==> src/rtl/seq_bcd_converter.sv <==
// -----------------------------------------------------------------------------
// seq_bcd_converter
// Sequential binary-to-BCD converter (double dabble, one add-3/shift per clock).
// A conversion is accepted from IDLE on start. It then runs WIDTH shift
// iterations and publishes the result, so done pulses WIDTH+1 edges after the
// accepting edge. bcd and is_negative only change at publish.
//
// Parameters:
//   WIDTH       binary input width (>= 2)
//   DIGITS      number of BCD output digits (output width 4*DIGITS)
//
// Ports:
//   clk          rising-edge clock
//   rst_n        asynchronous active-low reset
//   start        conversion request, sampled only while idle
//   bin          binary operand, captured on the accepting edge
//   signed_mode  1 = bin is two's complement, captured with bin
//   busy         conversion in progress
//   done         one-cycle pulse, new result valid
//   bcd          packed BCD magnitude, digit 0 in bits [3:0]
//   is_negative  sign of the last published result
//   ovf          (only with SEQ_BCD_OVF_DETECT_EN) magnitude did not fit
//                in DIGITS digits
//
// Optional feature macro: SEQ_BCD_OVF_DETECT_EN
//
// state     | meaning
// ----------+-------------------------------------------------------------
// S_IDLE    | waiting for start, outputs hold last published result
// S_SHIFT   | one add-3 / shift iteration per clock, WIDTH iterations
// S_PUBLISH | copy accumulator and sign to the outputs, pulse done
// -----------------------------------------------------------------------------
module seq_bcd_converter #(
    parameter int WIDTH  = 16,
    parameter int DIGITS = 5
) (
    input  logic                clk,
    input  logic                rst_n,
    input  logic                start,
    input  logic [WIDTH-1:0]    bin,
    input  logic                signed_mode,
    output logic                busy,
    output logic                done,
    output logic [4*DIGITS-1:0] bcd,
    output logic                is_negative
`ifdef SEQ_BCD_OVF_DETECT_EN
    ,
    output logic                ovf
`endif
);

    localparam int               CW       = $clog2(WIDTH + 1);
    localparam logic [CW-1:0]    LAST_CNT = CW'(WIDTH - 1);
    localparam logic [CW-1:0]    CNT_ONE  = CW'(1);
    localparam logic [WIDTH-1:0] BIN_ONE  = WIDTH'(1);

    typedef enum logic [1:0] {
        S_IDLE    = 2'd0,
        S_SHIFT   = 2'd1,
        S_PUBLISH = 2'd2
    } state_t;

    state_t              r_state;
    logic [WIDTH-1:0]    r_mag;
    logic [4*DIGITS-1:0] r_acc;
    logic [CW-1:0]       r_cnt;
    logic                r_sign;
    logic                r_busy;
    logic                r_done;
    logic [4*DIGITS-1:0] r_bcd;
    logic                r_neg;
`ifdef SEQ_BCD_OVF_DETECT_EN
    logic                r_ovf_sticky;
    logic                r_ovf;
    logic                w_shift_out;
`endif

    logic [WIDTH-1:0]    w_mag_in;
    logic [3:0]          w_top;
    logic [4*DIGITS-2:0] w_adj;
    logic [4*DIGITS-1:0] w_acc_next;

    // The most negative input negates to 2^(WIDTH-1), which still fits
    // in WIDTH unsigned bits.
    assign w_mag_in = (signed_mode && bin[WIDTH-1]) ? (~bin + BIN_ONE) : bin;

    assign w_top = r_acc[4*DIGITS-1 -: 4];

    // Only the low three bits of the adjusted top digit survive the shift.
    // Its MSB is the bit that falls off the end. Since a valid digit is at
    // most 9, that MSB is 1 exactly when the digit is >= 5.
    always_comb begin
        w_adj = '0;
        for (int i = 0; i < DIGITS - 1; i++) begin
            if (r_acc[4*i +: 4] >= 4'd5) begin
                w_adj[4*i +: 4] = r_acc[4*i +: 4] + 4'd3;
            end else begin
                w_adj[4*i +: 4] = r_acc[4*i +: 4];
            end
        end
        if (w_top >= 4'd5) begin
            w_adj[4*DIGITS-2 -: 3] = w_top[2:0] + 3'd3;
        end else begin
            w_adj[4*DIGITS-2 -: 3] = w_top[2:0];
        end
    end

    assign w_acc_next = {w_adj, r_mag[WIDTH-1]};

`ifdef SEQ_BCD_OVF_DETECT_EN
    assign w_shift_out = (w_top >= 4'd5);
`endif

    always_ff @(posedge clk or negedge rst_n) begin
        if (!rst_n) begin
            r_state      <= S_IDLE;
            r_mag        <= '0;
            r_acc        <= '0;
            r_cnt        <= '0;
            r_sign       <= 1'b0;
            r_busy       <= 1'b0;
            r_done       <= 1'b0;
            r_bcd        <= '0;
            r_neg        <= 1'b0;
`ifdef SEQ_BCD_OVF_DETECT_EN
            r_ovf_sticky <= 1'b0;
            r_ovf        <= 1'b0;
`endif
        end else begin
            r_done <= 1'b0;
            case (r_state)
                S_IDLE: begin
                    if (start) begin
                        r_mag   <= w_mag_in;
                        r_sign  <= signed_mode & bin[WIDTH-1];
                        r_acc   <= '0;
                        r_cnt   <= '0;
                        r_busy  <= 1'b1;
                        r_state <= S_SHIFT;
`ifdef SEQ_BCD_OVF_DETECT_EN
                        r_ovf_sticky <= 1'b0;
                        r_ovf        <= 1'b0;
`endif
                    end
                end
                S_SHIFT: begin
                    r_acc <= w_acc_next;
                    r_mag <= {r_mag[WIDTH-2:0], 1'b0};
                    r_cnt <= r_cnt + CNT_ONE;
`ifdef SEQ_BCD_OVF_DETECT_EN
                    if (w_shift_out) begin
                        r_ovf_sticky <= 1'b1;
                    end
`endif
                    if (r_cnt == LAST_CNT) begin
                        r_state <= S_PUBLISH;
                    end
                end
                S_PUBLISH: begin
                    r_bcd   <= r_acc;
                    r_neg   <= r_sign;
                    r_done  <= 1'b1;
                    r_busy  <= 1'b0;
                    r_state <= S_IDLE;
`ifdef SEQ_BCD_OVF_DETECT_EN
                    r_ovf   <= r_ovf_sticky;
`endif
                end
                default: begin
                    r_state <= S_IDLE;
                end
            endcase
        end
    end

    assign busy        = r_busy;
    assign done        = r_done;
    assign bcd         = r_bcd;
    assign is_negative = r_neg;
`ifdef SEQ_BCD_OVF_DETECT_EN
    assign ovf         = r_ovf;
`endif

endmodule

==> config.mk <==
export PLATFORM = asap7
export DESIGN_NAME = seq_bcd_converter
export DESIGN_NICKNAME = d
export VERILOG_FILES = /design/src/rtl/seq_bcd_converter.sv
export SDC_FILE = /design/constraint.sdc
export NUM_CORES = 1
export LEC_CHECK = 0
export ABC_AREA = 1
export BUFFER_PORTS_ARGS = -buffer_cell BUFx2_ASAP7_75t_R
export CORE_MARGIN = 1
export CORE_UTILIZATION = 56
export CORNER = TC
export CTS_CLUSTER_DIAMETER = 8
export DETAILED_ROUTE_END_ITERATION = 12
export PLACE_DENSITY = 0.85
export SYNTH_ARGS = -nofsm -noshare
export SYNTH_HDL_FRONTEND = slang
export SYNTH_SLANG_ARGS = --single-unit
==> constraint.sdc <==
# times in ps, capacitances in fF
create_clock -name clk -period 330 [get_ports clk]
set_clock_uncertainty 20 [all_clocks]
set_input_delay 66 -clock clk [delete_from_list [all_inputs] [get_ports clk]]
set_output_delay 66 -clock clk [all_outputs]
set_load 1 [all_outputs]
==> results.py, run 1 <==
metrics = {
    "global_route": {
        "busiest_layer": "M2",
        "overflow": 0,
        "use_m4_pct": 2.49,
        "grt_pass1_vias": 3479,
        "m3_usage_pct": 16.9,
        "m2_usage_pct": 18.0,
        "grt_start_max_net_pins": 68,
        "grt_usage_pct": 8.17,
        "grt_pass1_wl_um": 1510,
    },
    "worst_setup_path": {
        "r2r_cells": 6,
        "rr_endpoint": "r_cnt[3]",
        "crit_path_top_delay_cell": "DFFASRHQNx1",
        "start_kind": "register",
        "cp_data_arrival_time_ps": 329,
        "rrSetupSlack_ps": 29,
        "worstSetupPathType": "reg2reg",
        "slowest_delay_ps": 83,
        "crit_path_end_kind": "register",
        "cp_top_family": "flip-flops",
        "required_ps": 359,
        "critPathBufInv": 2,
        "r2r-start": "r_state[1]",
        "crit_chain": "INVx2, NOR2x2, AO21x2, INVx3, AO21x1, AND2x2",
        "cp_max_fo": 33,
    },
    "clock_network": {
        "clk_pin_slew_ps": 39,
        "clockRootBuffer": "BUFx2",
        "cts-htree-levels": 3,
        "cts_setup_buffers": 0,
        "clock-sinks": 67,
        "cts_made_buffers": 9,
        "clk_latency_ps": 65,
        "cts_max_path_buffers": 2,
        "cts_tree": "built",
    },
    "die": {
        "die_area_um2": 142,
        "ios": 43,
        "die_x_um": 11.9,
        "start_util_pct": 57.5,
        "coreArea_um2": 95.5,
        "die_h_um": 11.9,
        "rows": 36,
    },
    "placed_design": {
        "placed_area_um2": 62.4,
        "hpwlAfterDp_um": 672,
        "port_buffers": 42,
        "gp_congestion": 0.517,
    },
    "sta": {
        "tightestPinTransition_ps": 128,
        "rsz0062_at_grt": "false",
        "fin_tns_setup_ps": 0,
        "setup_violations": 0,
        "hold_viol_final": 0,
        "fin_crit_sh_pct": 91.2,
        "fmax_mhz": 3320,
        "finalMaxSlewViolations": 0,
        "slew_headroom_pct": 59.9,
        "min_period_ps": 301,
    },
    "route": {
        "num_vias": 3759,
        "antenna_left": 0,
        "drt-total-wl_um": 901,
        "viasPerCell": 6.33,
        "dr.pass1.iters": 2,
        "drcViolationCount": 0,
        "wire_per_inst_um": 1.52,
        "drtIter0Drc": 107,
    },
    "hold_path": {
        "hold_class": "in2reg",
        "min_from": "bin[0]",
        "hold_end": "r_mag[0]",
        "hold_depth": 3,
    },
    "pwr": {
        "power_density_nw_per_um2": 18400,
        "leakage_nw": 41.9,
        "peakVddDrop_uv": 5960,
        "design_power_total_mw": 1.18,
    },
    "synthesis": {
        "synth_common_cells": "INVx1 (78), DFFASRHQNx1 (67), AO21x1 (49), NOR2x1 (43), NAND2x1 (30)",
        "synth_cells": 404,
        "ys_seq_area_share_pct": 46.3,
        "yosysUniqueCellTypes": 28,
        "yosysTopAreaCell": "DFFASRHQNx1",
        "avgSynthCellArea_um2": 0.136,
        "ys_top_cells_by_area": "DFFASRHQNx1 (46%), AO21x1 (7.8%), NOR2x1 (6.9%)",
        "synth_top_area_share_pct": 46.3,
        "synth_most_common_cell": "INVx1",
        "yosysWarnings": 1,
        "async_flop_share_pct": 100,
        "synthesis.area_um2": 54.9,
        "ys.flop_type": "DFFASRHQNx1",
        "ys_seq_elements": 67,
    },
    "outcome": {
        "status": "finished clean",
    },
    "final_layout": {
        "finalInstanceArea_um2": 63.9,
        "finalNetCount": 537,
        "drive_above_1_share_pct": 22.0,
        "fillers": 504,
        "diodes": 0,
        "seq_area_um2": 25.4,
        "multi_input_area_um2": 24.5,
        "area_growth_pct": 16.4,
    },
    "run": {
        "max_cap_violations": 0,
    },
}
-- how the worst max path moves through the flow --
stage | start | endpoint | slack, ps | cells after the start
floorplan | r_state[1] | r_mag[1] | 65 | 6
global placement | r_state[1] | r_mag[15] | 38 | 7
detailed placement | r_state[1] | r_mag[15] | 33 | 7
CTS | r_state[1] | r_mag[15] | 32 | 7
global route | r_state[1] | r_cnt[3] | 21 | 6
finish | r_state[1] | r_cnt[3] | 29 | 6
-- cells by family (layout without fill, tap and decap cells) --
| logic type | Yosys count | after routing | share of synthesized area [%] |
|---|---|---|---|
| buffers and inverters | 96 | 148 | 9.13 |
| xor gates and xnor gates | 7 | 7 | 2.04 |
| AOI/OAI and AO/OA | 128 | 128 | 25.4 |
| DFF | 67 | 67 | 46.3 |
| other | 1 | 67 | 0.0797 |
| and+or+nand+nor | 105 | 105 | 17.1 |
-- cell type report --
| class | count | area share, % |
|---|---|---|
| sequential | 67 | 39.7 |
| multi-input combinational | 240 | 38.3 |
| timing repair buffer | 50 | 6.14 |
| inverter | 82 | 5.73 |
| tie | 67 | 4.58 |
| tap | 72 | 3.28 |
| clock buffer | 11 | 1.62 |
| clock inverter | 5 | 0.661 |
-- routing by layer --
metal	vias up	routed length, µm	part of all wire (%)
M3	200	460	51
M2	2084	331	37
M7	-	0	0
M6	0	0	0
M4	17	89	9.9
M1	1458	-	-
M5	0	20	2.2
-- cell usage in the layout (no fill, tap or decap) --
cell type,netlist,final
BUFx2,7,52
NAND2x1,30,30
AOI22x1,5,5
AO22x2,5,5
AO32x1,11,11
AND2x2,15,15
INVx4,0,2
BUFx6f,4,3
OA21x2,10,10
OR3x1,5,5
INVx1,78,78
AO21x2,1,1
INVx2,3,3
AO21x1,49,49
AOI21x1,9,9
NOR2x2,1,1
OAI22x1,11,11
AND3x1,4,4
BUFx3,3,4
NAND3x1,1,1
NOR2x1,43,43
XOR2x2,6,6
XNOR2x2,1,1
INVx5,0,1
OAI21x1,27,27
BUFx10,0,1
OR2x2,5,5
NAND2x2,1,1
DFFASRHQNx1,67,67
BUFx8,0,1
TIEHIx1,1,67
INVx3,1,3
-- stage by stage --
stage | utilization [%] | hold WS (ps) | setup WS (ps) | instances
2_1_floorplan | - | 24.8 | 64.8 | 470
3_3_place_gp | 65.3 | 36.5 | 37.7 | 577
3_5_place_dp | 65.3 | 37.1 | 33.5 | 577
4_1_cts | 66.8 | 1.50 | 31.9 | 593
5_1_grt | 66.9 | 0.593 | 21.1 | 594
6_report | 66.9 | 3.51 | 29.1 | 594
-- worst register-to-register path, stage delays in order, from the launching register on --
cell	delay, ps
DFFASRHQNx1	83
INVx2	20
NOR2x2	14
AO21x2	44
INVx3	50
AO21x1	36
AND2x2	22
-- timing repair --
| action | 4_1_cts | 5_1_grt |
|---|---|---|
| hold endpoints to repair | 0 | 5 |
| gates resized for setup | 0 | 0 |
| endpoints found under the setup margin | 0 | 0 |
| hold buffers | 0 | 1 |
-- power by group --
group	internal, mW	switching (mW)
clock network	0.0573	0.0914
logic	0.279	0.322
registers	0.358	0.0710
total	0.694	0.484
-- registers in the layout (all words and copies together) (netlist names) --
name         cells
bcd             20
r_acc           20
r_mag           16
r_cnt            5
r_state          2
busy             1
done             1
is_negative      1
r_sign           1
(Power assumes the default switching activity.)
==> inputs of run 2 (changes only) <==
--- a/config.mk
+++ b/config.mk
@@ -10,9 +10,11 @@
 export CORE_MARGIN = 1
 export CORE_UTILIZATION = 56
 export CORNER = TC
-export CTS_CLUSTER_DIAMETER = 8
+export CTS_CLUSTER_DIAMETER = 40
 export DETAILED_ROUTE_END_ITERATION = 12
+export MAX_ROUTING_LAYER = M5
 export PLACE_DENSITY = 0.85
+export SLEW_MARGIN = 20
 export SYNTH_ARGS = -nofsm -noshare
 export SYNTH_HDL_FRONTEND = slang
 export SYNTH_SLANG_ARGS = --single-unit
==> run 2 against run 1 <==
- utilization rose by 0.076 points
- global-route usage rose by 2.4 points
- cell count rose by 0.17%
- highest routed layer unchanged
- critical endpoint unchanged
==> results.py, run 2 (synthesized netlist as in run 1, its figures left out) <==
metrics = {
    "outcome": {
        "status": "finished clean",
    },
    "die": {
        "rows": 36,
        "coreArea_um2": 95.5,
        "die_h_um": 11.9,
        "ios": 43,
        "die_area_um2": 142,
        "die_x_um": 11.9,
        "start_util_pct": 57.5,
    },
    "route": {
        "drcViolationCount": 0,
        "wire_per_inst_um": 1.49,
        "drt-total-wl_um": 886,
        "routed-wl-m3_um": 445,
        "m4WireLength_um": 75,
        "num_vias": 3705,
        "route.layer.m2.wl_um": 344,
        "dr.pass1.iters": 3,
        "antenna_left": 0,
        "drtIter0Drc": 101,
        "viasPerCell": 6.23,
    },
    "final_layout": {
        "drive_above_1_share_pct": 22.2,
        "fillers": 519,
        "mostFrequentLayoutCell": "INVx1",
        "area_growth_pct": 16.5,
        "finalNetCount": 538,
        "multi_input_area_um2": 24.5,
        "seq_area_um2": 25.4,
        "final_cell_mix": "INVx1 (78), DFFASRHQNx1 (67), TIEHIx1 (67), BUFx2 (53), AO21x1 (49)",
        "stdcell_count": 595,
        "diodes": 0,
    },
    "worst_setup_path": {
        "slowest_delay_ps": 82,
        "critPathBufInv": 2,
        "r2r_cells": 6,
        "crit_chain": "INVx2, NOR2x2, AO21x2, INVx3, AO21x1, AND2x2",
        "worstSetupPathType": "reg2reg",
        "worst-path-stages": 6,
        "cp_max_fo": 33,
        "required_ps": 359,
        "crit_path_end_kind": "register",
        "cp_top_family": "flip-flops",
        "crit_path_top_delay_cell": "DFFASRHQNx1",
        "start_kind": "register",
        "cp_data_arrival_time_ps": 327,
    },
    "sta": {
        "fmax_mhz": 3350,
        "finalMaxSlewViolations": 0,
        "min_period_ps": 298,
        "setup_violations": 0,
        "hold_viol_final": 0,
        "fin_tns_setup_ps": 0,
        "whs_ps": 9.16,
        "fin_crit_sh_pct": 90.3,
        "slew_headroom_pct": 62.7,
        "rsz0062_at_grt": "false",
        "tightestPinTransition_ps": 119,
    },
    "placed_design": {
        "port_buffers": 42,
        "gp_congestion": 0.568,
        "dp.cells": 577,
        "hpwlAfterDp_um": 655,
    },
    "pwr": {
        "design_power_total_mw": 1.18,
        "leakage_nw": 41.9,
        "peakVddDrop_uv": 5800,
        "power_density_nw_per_um2": 18400,
    },
    "clock_network": {
        "cts_tree": "built",
        "clock-sinks": 67,
        "cts_made_buffers": 9,
        "clockRootBuffer": "BUFx2",
        "clk_pin_slew_ps": 34,
        "cts_max_path_buffers": 2,
        "cts_setup_buffers": 0,
        "cts-htree-levels": 3,
        "cts-resized-gates": 0,
        "hold_buffers": 0,
        "clk_latency_ps": 65,
    },
    "global_route": {
        "overflow": 0,
        "grt_usage_pct": 10.6,
        "grt_pass1_vias": 3474,
        "grt_pass1_wl_um": 1510,
        "grt_start_max_net_pins": 68,
    },
    "run": {
        "max_cap_violations": 0,
    },
    "hold_path": {
        "hold_class": "in2reg",
        "hold_depth": 4,
    },
}
## run 2: cell count changes in the layout (fill, tap and decap cells not counted)
| cell | delta |
|---|---|
| BUFx2 | +1 |
## run 2: worst paths after layout
check / slack (ps) / from / end
setup / recovery: 32 / r_state[1] / r_cnt[3]
hold / removal: 9 / signed_mode / r_mag[15]
setup reg to reg: 32 / r_state[1] / r_cnt[3]
hold reg to reg: 34 / r_mag[7] / r_mag[7]
max in group asynchronous: 231 / rst_n / r_state[1]
min in group asynchronous: 13 / rst_n / done
## run 2: final cells by class
cell class / count / area share (%)
flip-flops and latches: 67 / 39.7
multi-input cells: 240 / 38.2
repair buffers: 51 / 6.24
inverters: 82 / 5.72
tie cells: 67 / 4.58
well taps: 72 / 3.28
clock buffers: 11 / 1.62
clock inverters: 5 / 0.661
## run 2: per-layer routing
layer | vias to the layer above | part of all wire (%) | global-route usage [%]
M1 | 1460 | - | -
M2 | 2057 | 39 | 18.5
M3 | 170 | 50 | 16.7
M4 | 18 | 8.5 | 2.43
M5 | 0 | 2.3 | 2.13
M6 | 0 | 0 | -
M7 | - | 0 | -
## run 2: power breakdown
| group | internal, mW | switching, mW | leakage [nW] |
|---|---|---|---|
| clock | 0.0573 | 0.0905 | 1.65 |
| sequential | 0.358 | 0.0709 | 11.3 |
| combinational | 0.279 | 0.320 | 29.0 |
## run 2: metrics by stage
stage / area, µm² / util (%) / setup slack (ps)
after detailed placement: 62.4 / 65.3 / 33.9
final: 64.0 / 67.0 / 31.9
after floorplan: 57.8 / - / 64.8
after global placement: 62.4 / 65.3 / 37.5
after global routing: 64.0 / 67.0 / 24.7
after CTS: 63.8 / 66.8 / 32.8
## run 2: worst reg2reg max path, stage delays in order (launching register included)
cell,delay [ps]
DFFASRHQNx1,82
INVx2,19
NOR2x2,14
AO21x2,44
INVx3,49
AO21x1,35
AND2x2,22
